**config.mk**
```make
export PLATFORM = asap7
export DESIGN_NAME = fetch_unit
export DESIGN_NICKNAME = d
export VERILOG_FILES = /design/src/rtl/fetch_unit.sv
export SDC_FILE = /design/constraint.sdc
export NUM_CORES = 1
export LEC_CHECK = 0
export BUFFER_PORTS_ARGS = -buffer_cell BUFx2_ASAP7_75t_R
export CORE_ASPECT_RATIO = 0.5
export CORE_MARGIN = 1
export CORE_UTILIZATION = 55
export CORNER = BC
export CTS_BUF_LIST = BUFx4_ASAP7_75t_R BUFx8_ASAP7_75t_R BUFx16f_ASAP7_75t_R
export DETAILED_ROUTE_END_ITERATION = 12
export GPL_ROUTABILITY_DRIVEN = 0
export HOLD_SLACK_MARGIN = 10.0
export PLACE_DENSITY = 0.9
export SYNTH_ARGS = -nofsm -noshare
export SYNTH_HDL_FRONTEND = slang
export SYNTH_SLANG_ARGS = --single-unit
```
**constraint.sdc**
```tcl
# times in ps, capacitances in fF
create_clock -name clk -period 420 [get_ports clk]
set_input_delay 63 -clock clk [delete_from_list [all_inputs] [get_ports clk]]
set_output_delay 63 -clock clk [all_outputs]
set_load 5 [all_outputs]
```
**src/rtl/fetch_unit.sv**
```systemverilog
// fetch_unit: instruction fetch stage feeding the fetch/decode register.
// Issues one outstanding request at a time to instruction memory and buffers
// returned words with their next_pc in a small FIFO. Redirects flush the FIFO
// and discard any in-flight response.
// Optional build macro FETCH_PERF_CNT_EN adds perf_fetched / perf_dropped.
//
// imem handshake: imem_req/imem_addr are registered and, once raised, stay
// stable until a cycle with imem_ack=1; imem_req && imem_ack in a cycle means
// the request completes and imem_rdata is valid in that same cycle. Output
// side: an entry transfers when out_valid && out_ready at a clock edge.
module fetch_unit #(
    parameter logic [31:0] RESET_PC   = 32'h0000_0000,
    parameter int          FIFO_DEPTH = 2
) (
    input  logic        clk,
    input  logic        reset_n,
    output logic        imem_req,
    output logic [31:0] imem_addr,
    input  logic        imem_ack,
    input  logic [31:0] imem_rdata,
    input  logic        redirect,
    input  logic [31:0] redirect_pc,
    input  logic        out_ready,
    output logic        out_valid,
    output logic [31:0] out_ins,
    output logic [31:0] out_next_pc
`ifdef FETCH_PERF_CNT_EN
    ,
    output logic [31:0] perf_fetched,
    output logic [31:0] perf_dropped
`endif
);

    localparam int PTR_W = (FIFO_DEPTH > 1) ? $clog2(FIFO_DEPTH) : 1;
    localparam int CNT_W = PTR_W + 1;
    localparam logic [CNT_W-1:0] DEPTH_C = CNT_W'(FIFO_DEPTH);

    // IDLE: nothing outstanding; REQ: request for fetch_pc outstanding;
    // DROP: request outstanding whose response must be thrown away.
    typedef enum logic [1:0] {
        IDLE = 2'd0,
        REQ  = 2'd1,
        DROP = 2'd2
    } state_t;

    state_t            state;
    state_t            state_next;
    logic [31:0]       fetch_pc;
    logic [31:0]       fetch_pc_next;
    logic [31:0]       addr_next;
    logic [31:0]       target;
    logic [31:0]       seq_pc;

    logic [31:0]       ins_mem [FIFO_DEPTH];
    logic [31:0]       npc_mem [FIFO_DEPTH];
    logic [PTR_W-1:0]  rd_ptr;
    logic [PTR_W-1:0]  wr_ptr;
    logic [CNT_W-1:0]  count;
    logic [CNT_W-1:0]  count_next;

    logic              ack_taken;
    logic              push;
    logic              pop;
    logic              has_room;

    // During DROP fetch_pc already holds the redirect target, so it doubles
    // as the latched target for the request issued after the stale ack.
    assign target    = redirect_pc & ~32'h3;
    assign seq_pc    = fetch_pc + 32'd4;
    assign ack_taken = imem_req && imem_ack;
    assign push      = ack_taken && (state == REQ) && !redirect;
    assign pop       = out_valid && out_ready && !redirect;
    assign count_next = redirect ? '0 : (count + CNT_W'(push) - CNT_W'(pop));
    assign has_room  = count_next < DEPTH_C;

    // FSM state register plus request address / fetch PC
    always_ff @(posedge clk) begin
        if (!reset_n) begin
            state     <= IDLE;
            fetch_pc  <= RESET_PC;
            imem_addr <= RESET_PC;
        end else begin
            state     <= state_next;
            fetch_pc  <= fetch_pc_next;
            imem_addr <= addr_next;
        end
    end

    // FSM next-state: redirect first, then ack handling, then refill
    always_comb begin
        state_next = state;
        case (state)
            IDLE: begin
                if (redirect || has_room) state_next = REQ;
            end
            REQ: begin
                if (redirect)      state_next = imem_ack ? REQ : DROP;
                else if (imem_ack) state_next = has_room ? REQ : IDLE;
            end
            DROP: begin
                if (imem_ack) state_next = REQ;
            end
            default: state_next = IDLE;
        endcase
    end

    // FSM outputs: request strobe, next fetch PC and next request address
    always_comb begin
        imem_req      = (state != IDLE);
        fetch_pc_next = fetch_pc;
        if (redirect)  fetch_pc_next = target;
        else if (push) fetch_pc_next = seq_pc;
        // A new request (or the held one in REQ, where fetch_pc == imem_addr)
        // always targets fetch_pc; otherwise the address is held.
        addr_next = (state_next == REQ) ? fetch_pc_next : imem_addr;
    end

    // FIFO pointers and occupancy; redirect empties the FIFO
    always_ff @(posedge clk) begin
        if (!reset_n || redirect) begin
            rd_ptr <= '0;
            wr_ptr <= '0;
            count  <= '0;
        end else begin
            if (push) wr_ptr <= wr_ptr + PTR_W'(1);
            if (pop)  rd_ptr <= rd_ptr + PTR_W'(1);
            count <= count_next;
        end
    end

    // FIFO storage write: instruction word and its fall-through PC
    always_ff @(posedge clk) begin
        if (reset_n && push) begin
            ins_mem[wr_ptr] <= imem_rdata;
            npc_mem[wr_ptr] <= seq_pc;
        end
    end

    assign out_valid   = (count != '0);
    assign out_ins     = out_valid ? ins_mem[rd_ptr] : 32'd0;
    assign out_next_pc = out_valid ? npc_mem[rd_ptr] : 32'd0;

`ifdef FETCH_PERF_CNT_EN
    logic        discard;
    logic [31:0] drop_inc;

    function automatic logic [31:0] sat_add(input logic [31:0] a, input logic [31:0] b);
        logic [32:0] s;
        s = {1'b0, a} + {1'b0, b};
        return s[32] ? 32'hFFFF_FFFF : s[31:0];
    endfunction

    // A response is discarded when it lands in DROP or alongside a redirect;
    // a redirect also throws away every buffered entry.
    assign discard  = ack_taken && ((state == DROP) || redirect);
    assign drop_inc = 32'(discard) + (redirect ? 32'(count) : 32'd0);

    // Saturating event counters
    always_ff @(posedge clk) begin
        if (!reset_n) begin
            perf_fetched <= 32'd0;
            perf_dropped <= 32'd0;
        end else begin
            perf_fetched <= sat_add(perf_fetched, 32'(push));
            perf_dropped <= sat_add(perf_dropped, drop_inc);
        end
    end
`endif

endmodule

```
**asap7_excerpts/config.mk**
```make
# Some lines of asap7/config.mk
# A value set with ?= is a default, which the design's own settings replace.
export DONT_USE_CELLS          = *x1p*_ASAP7* *xp*_ASAP7*
export DONT_USE_CELLS          += SDF* ICG*
export IO_PLACER_H             ?= M4
export IO_PLACER_V             ?= M5
export MIN_ROUTING_LAYER       ?= M2
export MIN_CLK_ROUTING_LAYER   ?= M4
export MAX_ROUTING_LAYER       ?= M7
```
**asap7_excerpts/tech.lef**
```lef
# Some lines of asap7/lef/asap7_tech_1x_201209.lef
LAYER M1
  TYPE ROUTING ;
  DIRECTION VERTICAL ;
  PITCH 0.036 ;
  WIDTH 0.018 ;
END M1
LAYER M2
  TYPE ROUTING ;
  DIRECTION HORIZONTAL ;
  WIDTH 0.018 ;
  PITCH 0.045 0.036 ;
END M2
LAYER M3
  TYPE ROUTING ;
  DIRECTION VERTICAL ;
  PITCH 0.036 ;
  WIDTH 0.018 ;
END M3
LAYER M4
  TYPE ROUTING ;
  DIRECTION HORIZONTAL ;
  PITCH 0.048 ;
  WIDTH 0.024 ;
END M4
LAYER M5
  TYPE ROUTING ;
  DIRECTION VERTICAL ;
  PITCH 0.048 ;
  WIDTH 0.024 ;
END M5
LAYER M6
  TYPE ROUTING ;
  DIRECTION HORIZONTAL ;
  PITCH 0.064 ;
  WIDTH 0.032 ;
END M6
LAYER M7
  TYPE ROUTING ;
  DIRECTION VERTICAL ;
  PITCH 0.064 ;
  WIDTH 0.032 ;
  TYPE ROUTING ;
  DIRECTION VERTICAL ;
END M7
# Some lines of asap7/lef/asap7sc7p5t_28_R_1x_220121a.lef
SITE asap7sc7p5t
  CLASS CORE ;
  SIZE 0.054 BY 0.270 ;
END asap7sc7p5t
```
**asap7_excerpts/setRC.tcl**
```tcl
# Some lines of asap7/setRC.tcl
# kohm/um and fF/um, for estimates until the routed wires are extracted.
set_layer_rc -layer M2 -resistance 4.62311E-02 -capacitance 1.84542E-01
set_layer_rc -layer M3 -resistance 3.63251E-02 -capacitance 1.53955E-01
set_layer_rc -layer M4 -resistance 2.03083E-02 -capacitance 1.89434E-01
set_layer_rc -layer M5 -resistance 1.93005E-02 -capacitance 1.71593E-01
set_layer_rc -layer M6 -resistance 1.18619E-02 -capacitance 1.76146E-01
set_layer_rc -layer M7 -resistance 1.25311E-02 -capacitance 1.47030E-01
set_wire_rc -signal -resistance 3.23151E-02 -capacitance 1.73323E-01
set_wire_rc -clock -resistance 5.13971E-02 -capacitance 1.44549E-01
```
**asap7_excerpts/cells.lib**
```liberty
/* Parts of the Liberty data used for synthesis and timing (excerpt, values as in the source). It
   holds, for a selection of cell families, the type with the most total area after synthesis (run
   1). Some cells of the worst setup path after layout (run 1) are included. Delay tables are given
   for some arcs of that path. Further tables are examples, with their first few index points only.
   Units and nominal conditions, the same in each file, are given once. Everything else is left out.
   */
/* asap7/lib/NLDM/asap7sc7p5t_AO_RVT_FF_nldm_211120.lib.gz */
library (asap7sc7p5t_AO_RVT_FF_nldm_211120) {
  delay_model : table_lookup;
  capacitive_load_unit (1,ff);
  leakage_power_unit : "1pW";
  time_unit : "1ps";
  voltage_unit : "1V";
  input_threshold_pct_fall : 50;
  input_threshold_pct_rise : 50;
  nom_temperature : 0;
  nom_voltage : 0.77;
  output_threshold_pct_fall : 50;
  output_threshold_pct_rise : 50;
  slew_lower_threshold_pct_fall : 10;
  slew_lower_threshold_pct_rise : 10;
  slew_upper_threshold_pct_fall : 90;
  slew_upper_threshold_pct_rise : 90;
  operating_conditions (PVT_0P77V_0C) {
    process : 1;
    temperature : 0;
    voltage : 0.77;
  }
  power_lut_template (power_template_7x7_x1) {
    variable_1 : input_transition_time;
    variable_2 : total_output_net_capacitance;
  }
  cell (AO21x1_ASAP7_75t_R) {
    area : 0.08748;
    leakage_power () {
      value : 82.0151;
    }
    pin (Y) {
      direction : output;
      function : "(A1 * A2) + (B)";
      internal_power () {
        related_pin : "B";
        when : "(!A1 * !A2)";
        rise_power (power_template_7x7_x1) {
          index_1 ("5, 10");
          index_2 ("0.72, 1.44, 2.88");
          values ( \
            "0.124563, 0.130423, 0.135505", \
            "0.118582, 0.123404, 0.128664" \
          );
        }
      }
    }
    pin (A1) {
      direction : input;
      capacitance : 0.620008;
    }
    pin (A2) {
      direction : input;
      capacitance : 0.634173;
    }
    pin (B) {
      direction : input;
      capacitance : 0.634463;
    }
  }
}
/* asap7/lib/NLDM/asap7sc7p5t_INVBUF_RVT_FF_nldm_220122.lib.gz */
library (asap7sc7p5t_INVBUF_RVT_FF_nldm_211120) {
  lu_table_template (delay_template_7x7_x1) {
    variable_1 : input_net_transition;
    variable_2 : total_output_net_capacitance;
  }
  cell (BUFx3_ASAP7_75t_R) {
    area : 0.08748;
    pin (Y) {
      direction : output;
      function : "A";
      timing () {
        related_pin : "A";
        timing_sense : positive_unate;
        timing_type : combinational;
        cell_fall (delay_template_7x7_x1) {
          index_1 ("5, 10, 20, 40, 80, 160, 320");
          index_2 ("1.44, 2.88, 5.76, 11.52, 23.04, 46.08, 92.16");
          values ( \
            "12.1753, 13.7857, 16.5021, 21.2998, 30.376, 48.2728, 83.9723", \
            "13.7892, 15.4008, 18.1104, 22.91, 31.9999, 49.9048, 85.5989", \
            "16.8735, 18.4813, 21.196, 26.0084, 35.091, 52.977, 88.6855", \
            "21.4569, 23.1935, 26.0286, 30.9357, 40.0614, 57.9568, 93.6266", \
            "27.9178, 29.7985, 32.795, 37.8172, 47.0131, 64.9496, 100.498", \
            "36.7644, 38.8452, 42.1467, 47.4446, 56.6964, 74.5096, 110.114", \
            "49.6091, 51.953, 55.6697, 61.3955, 71.0156, 88.8578, 124.479" \
          );
        }
      }
    }
    pin (A) {
      direction : input;
      capacitance : 0.693513;
    }
  }
}
/* asap7/lib/NLDM/asap7sc7p5t_SIMPLE_RVT_FF_nldm_211120.lib.gz */
library (asap7sc7p5t_SIMPLE_RVT_FF_nldm_250407) {
  lu_table_template (delay_template_7x7) {
    variable_1 : input_net_transition;
    variable_2 : total_output_net_capacitance;
  }
  cell (NAND2x1_ASAP7_75t_R) {
    area : 0.08748;
    pin (Y) {
      direction : output;
      function : "(!A) + (!B)";
      timing () {
        related_pin : "B";
        timing_sense : negative_unate;
        timing_type : combinational;
        cell_fall (delay_template_7x7) {
          index_1 ("5, 10, 20, 40, 80, 160, 320");
          index_2 ("0.72, 1.44, 2.88, 5.76, 11.52, 23.04, 46.08");
          values ( \
            "5.07962, 6.60964, 9.56679, 15.401, 26.994, 50.1675, 96.4414", \
            "6.2146, 8.04685, 11.0664, 16.9149, 28.5445, 51.6913, 98.0291", \
            "7.52647, 9.95867, 13.8238, 19.9753, 31.6101, 54.7895, 101.113", \
            "9.01385, 12.2779, 17.3905, 25.3686, 37.7962, 60.9974, 107.375", \
            "10.4924, 14.7092, 21.5665, 32.2384, 48.427, 73.4517, 119.847", \
            "11.2839, 16.9624, 26.0131, 40.2937, 61.8858, 94.5008, 144.766", \
            "10.0819, 17.6799, 29.8127, 48.5209, 77.6413, 121.129, 186.739" \
          );
        }
      }
    }
    pin (A) {
      direction : input;
      capacitance : 1.07898;
    }
    pin (B) {
      direction : input;
      capacitance : 1.08055;
    }
  }
  cell (NOR2x1_ASAP7_75t_R) {
    area : 0.08748;
    cell_leakage_power : 45.8729;
    leakage_power () {
      value : 45.8729;
    }
    pin (Y) {
      direction : output;
      function : "(!A * !B)";
    }
    pin (A) {
      direction : input;
      capacitance : 1.08944;
    }
    pin (B) {
      direction : input;
      capacitance : 1.10419;
    }
  }
}
/* asap7/lib/NLDM/asap7sc7p5t_SEQ_RVT_FF_nldm_220123.lib */
library (asap7sc7p5t_SEQ_RVT_FF_nldm_220123) {
  lu_table_template (delay_template_7x7) {
    variable_1 : input_net_transition;
    variable_2 : total_output_net_capacitance;
  }
  power_lut_template (passive_power_template_7x1) {
    variable_1 : input_transition_time;
  }
  cell (DFFHQNx1_ASAP7_75t_R) {
    area : 0.2916;
    leakage_power () {
      value : 150.698;
    }
    pin (QN) {
      direction : output;
      function : "IQN";
      timing () {
        related_pin : "CLK";
        timing_sense : non_unate;
        timing_type : rising_edge;
        cell_rise (delay_template_7x7) {
          index_1 ("5, 10, 20, 40, 80, 160, 320");
          index_2 ("0.72, 1.44, 2.88, 5.76, 11.52, 23.04, 46.08");
          values ( \
            "33.7549, 37.0862, 42.5329, 51.6495, 67.6078, 98.0141, 158.312", \
            "35.3278, 38.6193, 44.0722, 53.2093, 69.1807, 99.5755, 159.863", \
            "37.8917, 41.225, 46.6707, 55.7888, 71.7458, 102.15, 162.447", \
            "41.5975, 44.9369, 50.3807, 59.4977, 75.4545, 105.863, 166.15", \
            "46.4214, 49.7606, 55.2055, 64.3239, 80.2705, 110.691, 170.977", \
            "52.6827, 56.0193, 61.4665, 70.5944, 86.5556, 116.977, 177.287", \
            "60.1412, 63.481, 68.9239, 78.0464, 94.0076, 124.42, 184.711" \
          );
        }
      }
    }
    pin (CLK) {
      direction : input;
      capacitance : 0.52201;
      internal_power () {
        when : "(!D * !QN)";
        fall_power (passive_power_template_7x1) {
          index_1 ("5, 10");
          values ( \
            "0.729938, 0.724046" \
          );
        }
      }
    }
    pin (D) {
      direction : input;
      capacitance : 0.62135;
    }
    ff (IQN,IQNN) {
      clocked_on : "CLK";
      next_state : "!D";
    }
  }
}
```
# The excerpt's cells in the synthesized netlist (run 1)
# synth_cells_by_type
cell_type	n	total_area_um2
DFFHQNx1	199	58.028
AO21x1	131	11.460
NOR2x1	97	8.486
NAND2x1	86	7.523
BUFx3	5	0.437
types not in the excerpt (34)	557	51.205
all cells	1075	137.139

# Slew, load and delay along the final worst setup path (run 1)
# With extracted wires. A load is pins plus wire; the timer also models wire resistance, so a delay can differ from the table's value at that load.
# layout_launch
path_kind	flip-flop to output port
launch_clock_arrival_ps	59.0
# layout_arcs
cell_type	pins	edge_in_out	wire_delay_in_ps	in_slew_ps	load_fF	arc_delay_ps	out_arrival_ps
DFFHQNx1	CLK -> QN	rise -> rise	0.0	10.8	5.60	52.7	111.7
NAND2x1	B -> Y	rise -> fall	0.4	42.2	0.81	9.5	121.5
BUFx3	A -> Y	fall -> fall	0.0	12.8	43.76	28.4	149.9
OA211x2	B -> Y	fall -> fall	34.8	130.5	1.01	58.2	242.9
BUFx2	A -> Y	fall -> fall	0.2	13.5	5.25	21.1	264.1
# layout_capture
arrival_ps	264.8
t_required_ps	357.0
path_slack_ps	92.2

==> out/qor.csv, run 1 <==
stage;metric;value;unit
run_status;status;finished, final reports clean;
clock_network;post-cts hold buffer count;0;
clock_network;Clock Latency Late Sink;61;ps
detailed_routing;DRC Markers;0;
setup_path;largest delay contributor family on the critical path;compound AO/OA/AOI/OAI gates;
setup_path;crit-path max cell delay;58;ps
timing;minimum clock period;328;ps
die;die area;320;um2
place;hpwl dp;1980;um
die;die width;24.3;um
pwr;pwr dens;12900;mW/mm2
detailed_routing;wire length per cell;2.17;um
synthesis;synthesized area;137;um2
synthesis;ys async rst share;0;
layout;antenna cells;0;
synthesis;Syn Nets;1144;
timing;RSZ-0062 raised after global routing;false;
clock_network;htree depth;4;
clock_network;CTS Root Cell;BUFx8;
setup_path;CP bufs+invs;2;
grt;largest net degree at the start of global routing;68;
synthesis;Ys Warns;1;
worst_hold_path;Hold Path Class;in2reg;
timing;Setup TNS;0;ps
timing;Final Max Slew Viols;0;
layout;Layout area overhead;13.3;%
die;Die Span Y;13.2;um
synthesis;Synth Instances;1075;
timing;Fin. Hold Viols;0;
synthesis;syn avg cell area;0.128;um2
clock_network;CTS tree;built;
setup_path;CP max stage cell;OA211x2;
setup_path;Critical Path Sink Type;primary output;
timing;worst-margin pin slew;160;ps
timing;final setup fails;0;
clock_network;setup bufs post-CTS;0;
setup_path;critical path launch point type;register;
detailed_routing;DR vias;9913;
setup_path;CP required;357;ps
synthesis;register area share after synthesis;0.423;
synthesis;Synth Flop Type;DFFHQNx1;
detailed_routing;Initial DRC Count;151;
setup_path;CP arrival;265;ps
setup_path;crit path cell chain;NAND2x1 > BUFx3 > OA211x2 > BUFx2;
clock_network;clk sinks;199;
layout;share of cells above drive strength 1;0.359;
detailed_routing;aggregate routed wire length;2810;um
flow_run;max_cap viols;0;
grt;Remaining Overflow, GRT;0;
synthesis;Seq cells post-synth;199;
clock_network;clk slew on worst S/H paths;13;ps
place;port bufs;164;
timing;final worst path period share;0.780;
setup_path;Crit Path Max Fanout;67;
setup_path;reg2reg setup slack;125;ps
synthesis;Distinct cells, synth;39;
detailed_routing;final antenna-violating net count;0;
die;Core Area;247;um2
place;dpl ws;92.9;ps
pwr;peak supply drop;5.48;mV
grt;number of global-route vias before repair;9102;
grt;first-pass GRT wire length;4410;um
die;initial core utilization;0.555;
clock_network;Inserted Clock Buffers;17;
timing;setup ws final;92.2;ps
die;IO Count;167;
setup_path;critical path class;reg2out;
timing;skew final;5.93;ps
layout;Layout Nets;1267;
grt;Total Routing Usage GR;0.106;
timing;Slew HR;0.501;
die;# rows;41;
clock_network;post-cts repair resize count;0;
pwr;LEAKAGE;103;nW
clock_network;Clock Path Buffers;2;
timing;fmax;3050;MHz
detailed_routing;DRT Pass-1 Iters;4;
detailed_routing;number of vias per cell;7.67;
[state kept, by name (all words and copies together) (netlist names), named ones only]
register and flops:
rd_ptr 1, npc_mem 64, wr_ptr 1, ins_mem 64, count 2, fetch_pc 32, imem_addr 32, state 2
[routing by layer]
layer	track usage	wire length [um]	vias up
M1	-	-	3813
M2	0.239	1000	5248
M3	0.213	1370	712
M4	0.0343	342	140
M5	0.0288	99	0
M6	0	0	0
M7	0	0	-
[cell usage in the layout (no fill, tap or decap), drive strengths merged]
master	n
NOR3	4
AND3	12
OA211	72
AOI21	19
AO32	7
OA21	23
CKINVDC	2
AO221	2
OAI21	8
AND2	74
AO222	2
AOI22	1
XOR2	5
INV	140
AND4	4
AOI221	1
AO21	131
NAND2	86
OR2	10
OA22	4
OR3	25
AO31	2
OA222	1
OR5	7
BUF	206
OAI22	24
DFFHQN	199
OR4	10
XNOR2	21
NOR2	97
OA31	1
AO22	11
[cell type report]
cell class,count,area [um2]
inverter,135,5.90
multi-input combinational,664,67.4
sequential,199,58.1
timing repair buffer,181,13.7
tap,82,2.39
fill,1133,91.5
clock inverter,7,1.05
clock buffer,25,6.78
[cell families (layout without fill, tap and decap cells)]
family,after synthesis,count (layout),share of synthesized area
and+or+nand+nor,329,329,0.216
AOI/OAI and AO/OA,309,309,0.245
xor gates and xnor gates,26,26,0.0304
DFF,199,199,0.423
buffers and inverters,212,348,0.0861
[report_power, final]
group	total, mW	internal, mW	switching [mW]
Clock	0.763	0.464	0.299
Sequential	0.929	0.856	0.0731
Combinational	0.318	0.170	0.148
[worst register-to-register path: cells and delay by family (launching register included)]
family | cells | stage delay [ps]
AO/OA/AOI/OAI | 2 | 41
flip-flops | 1 | 59
AND/OR/NAND/NOR | 4 | 181
[final timing paths]
check,from,endpoint,cells after the start
setup reg to reg,fetch_pc[2],imem_addr[20],6
hold reg to reg,imem_addr[6],imem_addr[6],1
hold / removal,imem_rdata[26],ins_mem[1][26],2
setup / recovery,count[0],out_ins[6],4
[cell usage after synthesis (all sizes together) (11+ instances only)]
cell type / number / area [um2]
OA211: 72 / 8.40
NAND2: 86 / 7.52
AO22: 11 / 1.44
AND2: 74 / 6.47
NOR2: 97 / 8.49
AOI21: 19 / 2.22
DFFHQN: 199 / 58.0
OAI22: 24 / 3.50
XNOR2: 21 / 3.37
BUF: 77 / 5.90
INV: 135 / 5.90
OA21: 23 / 2.35
AO21: 131 / 11.5
AND3: 12 / 1.05
OR3: 25 / 2.25
[metrics by stage]
step / util / power [mW] / cell area [um2] / hold WS (ps) / cells
6_report: 0.629 / 2.01 / 155 / 16.4 / 1293
4_1_cts: 0.629 / 2.01 / 155 / 12.9 / 1293
5_1_grt: 0.629 / 2.06 / 155 / 14.5 / 1293
3_3_place_gp: 0.597 / 1.26 / 148 / 35.3 / 1261
2_1_floorplan: - / 1.21 / 137 / 34.4 / 1075
3_5_place_dp: 0.597 / 1.26 / 148 / 35.3 / 1261
(Power assumes the default switching activity.)
==> run 2, diff against run 1 <==
Clock period 420 ps to 325 ps, I/O delays scaled along.
==> out/qor.csv, run 2 (same netlist as run 1, synthesis figures left out) <==
stage;metric;value;unit
run_status;status;finished, final reports clean;
setup_path;critical path class;reg2out;
detailed_routing;wire length per cell;2.18;um
pwr;Seq pwr share;0.465;
die;# rows;41;
detailed_routing;aggregate routed wire length;2910;um
detailed_routing;final antenna-violating net count;0;
place;port bufs;164;
clock_network;Clock Latency Late Sink;60;ps
setup_path;reg2reg setup slack;57;ps
pwr;pwr dens;16300;mW/mm2
pwr;Gate power share;0.164;
setup_path;CP bufs+invs;2;
timing;Setup TNS;0;ps
setup_path;CP arrival;260;ps
clock_network;clk slew on worst S/H paths;12;ps
flow_run;max_cap viols;0;
setup_path;CP max stage cell;OA211x2;
setup_path;Crit Path Max Fanout;67;
setup_path;critical path launch point type;register;
setup_path;worst setup path start;count[0];
pwr;Sw Share;0.261;
die;Core Area;247;um2
grt;M2 Use GR;0.248;
layout;utilization after layout;0.641;
timing;Final Max Slew Viols;0;
timing;minimum clock period;309;ps
detailed_routing;M2 WL;990;um
timing;final setup fails;0;
layout;most common cell after layout, fill and taps aside;BUFx2;
timing;fmax;3240;MHz
setup_path;crit path cell chain;NAND2x1 > BUFx3 > OA211x2 > BUFx2;
place;hpwl dp;1980;um
setup_path;crit-path max cell delay;55;ps
layout;Layout Nets;1307;
detailed_routing;M3 routed WL;1440;um
grt;first-pass GRT wire length;4600;um
pwr;Switch Pwr;0.675;mW
setup_path;r2r endpoint;imem_addr[21];
pwr;total power;2.58;mW
setup_path;critical path endpoint;out_ins[6];
grt;Remaining Overflow, GRT;0;
clock_network;clk sinks;199;
pwr;clock power share;0.371;
grt;number of global-route vias before repair;9325;
pwr;peak supply drop;7.61;mV
timing;hold slack;12.9;ps
grt;GR Layer Usage M3;0.225;
clock_network;htree depth;4;
die;die area;320;um2
clock_network;setup bufs post-CTS;0;
timing;skew final;4.93;ps
pwr;LEAKAGE;105;nW
layout;share of cells above drive strength 1;0.380;
worst_hold_path;Hold Path Class;in2reg;
detailed_routing;M4 Wirelength;363;um
die;die width;24.3;um
die;IO Count;167;
detailed_routing;Initial DRC Count;220;
clock_network;Inserted Clock Buffers;17;
setup_path;CP required;276;ps
layout;Regs by FF count;ins_mem x64, npc_mem x64;
timing;Slew HR;0.601;
timing;RSZ-0062 raised after global routing;false;
clock_network;post-cts repair resize count;0;
grt;layer with the highest usage;M2;
clock_network;Clock Path Buffers;2;
pwr;Pint;1.91;mW
timing;worst-margin pin slew;128;ps
clock_network;CTS Root Cell;BUFx8;
detailed_routing;DR vias;10100;
detailed_routing;number of vias per cell;7.56;
setup_path;Critical Path Sink Type;primary output;
setup_path;stages on the worst setup path;4;
timing;final worst path period share;0.950;
timing;Fin. Hold Viols;0;
setup_path;worst reg2reg startpoint;fetch_pc[3];
grt;largest net degree at the start of global routing;68;
grt;Total Routing Usage GR;0.111;
layout;final non-filler cell total;1333;
detailed_routing;DRT Pass-1 Iters;4;
layout;Layout area overhead;15.3;%
clock_network;CTS tree;built;
die;initial core utilization;0.555;
setup_path;largest delay contributor family on the critical path;buffers and inverters;
grt;M4 usage;0.0329;
layout;antenna cells;0;
layout;commonest cells after routing, fill and taps aside;199 x BUFx2, 198 x DFFHQNx1, 135 x INVx1;
setup_path;R2R cell count;7;
place;placed cells;1266;
die;Die Span Y;13.2;um
detailed_routing;DRC Markers;0;
## run 2: cell count changes in the layout (fill, tap and decap cells not counted), sizes merged
cell and change:
BUF +39, INV +1
## run 2: routing by layer
metal,vias to the layer above,share of wire
M4,147,0.12
M3,726,0.50
M2,5317,0.34
M7,-,0
M6,0,0
M1,3893,-
M5,0,0.039
## run 2: layout make-up
cell class | count | area, um2
Fill cell | 1111 | 88.7
Multi-Input combinational cell | 664 | 67.4
Sequential cell | 199 | 58.1
Timing Repair Buffer | 221 | 16.8
Clock buffer | 24 | 6.46
Inverter | 135 | 5.90
Tap cell | 82 | 2.39
Clock inverter | 8 | 1.14
## run 2: worst min-delay path by stage
| stage | startpoint | to | slack (ps) | cells past startpoint |
|---|---|---|---|---|
| 3_3_place_gp | imem_addr[9] | imem_addr[9] | 35 | 1 |
| 4_1_cts | imem_rdata[16] | ins_mem[1][16] | 10 | 3 |
| 5_1_grt | imem_rdata[22] | ins_mem[0][22] | 11 | 3 |
| 2_1_floorplan | imem_addr[24] | imem_addr[24] | 34 | 1 |
| 3_5_place_dp | imem_addr[18] | imem_addr[18] | 35 | 1 |
| 6_report | imem_rdata[13] | ins_mem[0][13] | 13 | 3 |
## run 2: worst reg2reg max path: cells and delay by family (launching register included)
family | cells | stage delay (ps)
AND/OR/NAND/NOR | 4 | 137
AO/OA/AOI/OAI | 2 | 43
flip-flops | 1 | 49
buffers and inverters | 1 | 24
## run 2: repair_timing
| action | CTS | global route |
|---|---|---|
| hold buffers | 35 | 0 |
| endpoints found under the hold margin | 64 | 0 |
| setup endpoints to repair | 0 | 0 |
## run 2: through the flow
stage | setup slack [ps] | cell area (um2)
after floorplan | 76.7 | 137
after global placement | 49.1 | 148
after detailed placement | 43.8 | 148
after CTS | 26.0 | 158
after global routing | 11.8 | 158
final | 16.2 | 158
## run 2: power by group through the flow
stage	clock network (mW)	logic, mW	registers [mW]
after floorplan	0	0.349	1.22
after global placement	0	0.401	1.22
after detailed placement	0	0.408	1.23
after CTS	0.963	0.421	1.20
after global routing	0.994	0.442	1.21
final	0.960	0.423	1.20
==> run 3, diff against run 2 <==
Settings changed: ABC_AREA from default to 1, PLACE_DENSITY 0.9 to 0.89.
==> out/qor.csv, run 3 <==
stage;metric;value;unit
timing;Final Max Slew Viols;0;
worst_hold_path;Hold Path Class;in2reg;
setup_path;largest delay contributor family on the critical path;buffers and inverters;
setup_path;CP required;276;ps
synthesis;Synth top area share;0.384;
layout;Regs by FF count;ins_mem x64, npc_mem x64;
synthesis;Distinct cells, synth;29;
clock_network;Clock Path Buffers;2;
timing;final setup fails;0;
grt;number of global-route vias before repair;10300;
synthesis;Ys Warns;1;
place;placed cells;1398;
synthesis;Synth Flop Type;DFFHQNx1;
clock_network;clk sinks;199;
layout;final non-filler cell total;1461;
layout;most common cell after layout, fill and taps aside;DFFHQNx1;
clock_network;Clock Latency Late Sink;61;ps
synthesis;synthesized area;151;um2
pwr;pwr dens;16400;mW/mm2
place;port bufs;164;
setup_path;Crit Path Max Fanout;65;
synthesis;Synth area leaders;DFFHQNx1 38%, NOR2x1 8.0%, AO21x1 7.9%;
detailed_routing;number of vias per cell;7.59;
synthesis;dominant cell type by area after synthesis;DFFHQNx1;
detailed_routing;wire length per cell;2.16;um
detailed_routing;aggregate routed wire length;3160;um
layout;FF/Latch Area;58.1;um2
run_status;status;finished, final reports clean;
synthesis;Seq cells post-synth;199;
setup_path;Critical Path Sink Type;primary output;
setup_path;critical path launch point type;register;
die;Die Span Y;13.7;um
die;initial core utilization;0.557;
die;die width;25.4;um
layout;share of cells above drive strength 1;0.314;
die;die area;349;um2
setup_path;crit path cell chain;NAND2x2 > BUFx3 > OA211x2 > BUFx2;
detailed_routing;Initial DRC Count;240;
pwr;peak supply drop;10.2;mV
pwr;Pint;1.98;mW
pwr;Switch Pwr;0.820;mW
timing;final worst path period share;0.948;
layout;commonest cells after routing, fill and taps aside;198 x DFFHQNx1, 196 x BUFx2, 138 x NOR2x1;
clock_network;htree depth;4;
grt;largest net degree at the start of global routing;66;
pwr;Sw Share;0.293;
timing;skew final;6.22;ps
setup_path;CP arrival;259;ps
timing;worst-margin pin slew;141;ps
die;# rows;43;
timing;Slew HR;0.559;
layout;Layout Nets;1432;
pwr;Gate power share;0.220;
timing;fmax;3240;MHz
layout;filler instances;1243;
synthesis;syn avg cell area;0.125;um2
layout;Multi-input gate area;80.4;um2
die;IO Count;167;
detailed_routing;final antenna-violating net count;0;
setup_path;CP bufs+invs;2;
synthesis;Syn Nets;1274;
clock_network;CTS Root Cell;BUFx8;
clock_network;clk slew on worst S/H paths;11;ps
detailed_routing;DRT Pass-1 Iters;4;
synthesis;count leader, synth;DFFHQNx1;
clock_network;Inserted Clock Buffers;17;
synthesis;Post-synth top cells;199 x DFFHQNx1, 138 x NOR2x1, 136 x AO21x1;
clock_network;setup bufs post-CTS;0;
grt;Total Routing Usage GR;0.110;
grt;first-pass GRT wire length;5000;um
die;Core Area;271;um2
setup_path;crit-path max cell delay;53;ps
synthesis;register area share after synthesis;0.384;
setup_path;CP max stage cell;OA211x2;
pwr;LEAKAGE;111;nW
detailed_routing;DRC Markers;0;
grt;Remaining Overflow, GRT;0;
layout;utilization after layout;0.630;
pwr;clock power share;0.326;
clock_network;CTS tree;built;
timing;RSZ-0062 raised after global routing;false;
flow_run;max_cap viols;0;
timing;minimum clock period;308;ps
timing;Setup TNS;0;ps
detailed_routing;DR vias;11100;
pwr;Seq pwr share;0.454;
timing;Fin. Hold Viols;0;
layout;antenna cells;0;
synthesis;Synth Instances;1205;
place;hpwl dp;2270;um
synthesis;ys async rst share;0;
layout;Layout area overhead;13.1;%
setup_path;critical path class;reg2out;
==> run 3: layout make-up <==
type / instances / area share
clock buffer: 21 / 0.0339
tap: 86 / 0.0147
multi-input combinational: 786 / 0.470
clock inverter: 10 / 0.00639
timing repair buffer: 224 / 0.101
inverter: 135 / 0.0348
sequential: 199 / 0.340
==> run 3: power groups by stage <==
stage	Clock, mW	Combinational [mW]	Sequential [mW]
final	0.913	0.617	1.27
after global routing	0.944	0.643	1.28
after CTS	0.916	0.615	1.27
after detailed placement	0	0.603	1.30
after global placement	0	0.591	1.30
after floorplan	0	0.525	1.29
==> run 3: path summary, 6_finish.rpt <==
kind | from | endpoint | slack, ps | cells past startpoint
max | count[0] | out_ins[11] | 17 | 4
min | reset_n | fetch_pc[4] | 14 | 2
max reg2reg | state[0] | npc_mem[1][5] | 44 | 8
min reg2reg | rd_ptr | register | 43 | 1
==> run 3: repair_timing <==
action                                  in CTS  in global routing
gates resized for setup                      0                  0
hold endpoints to repair                    32                  0
endpoints found under the setup margin       0                  0
hold buffers                                32                  0
==> run 3: logic make-up after synthesis <==
group	after synthesis	share of synthesized area
AND/OR/NAND/NOR	411	0.260
AO/OA/AOI/OAI	353	0.248
buffers and inverters	220	0.0842
flip-flops	199	0.384
XOR/XNOR	22	0.0234
==> run 3: routing by layer <==
metal  wire length [um]  vias up  track usage
M7                    0        -            0
M5                  108        0       0.0288
M4                  363      148       0.0391
M1                    -     4235            -
M6                    0        0            0
M3                 1580      745        0.225
M2                 1100     5962        0.241
==> run 3: through the flow <==
| step | hold WS, ps | setup WS (ps) | area, um2 | power, mW |
|---|---|---|---|---|
| after floorplan | 41.5 | 83.6 | 151 | 1.81 |
| after global placement | 42.2 | 39.3 | 162 | 1.89 |
| after detailed placement | 43.1 | 34.8 | 162 | 1.90 |
| after CTS | 11.6 | 23.0 | 171 | 2.80 |
| after global routing | 11.3 | 7.57 | 171 | 2.87 |
| final | 13.8 | 16.8 | 171 | 2.80 |
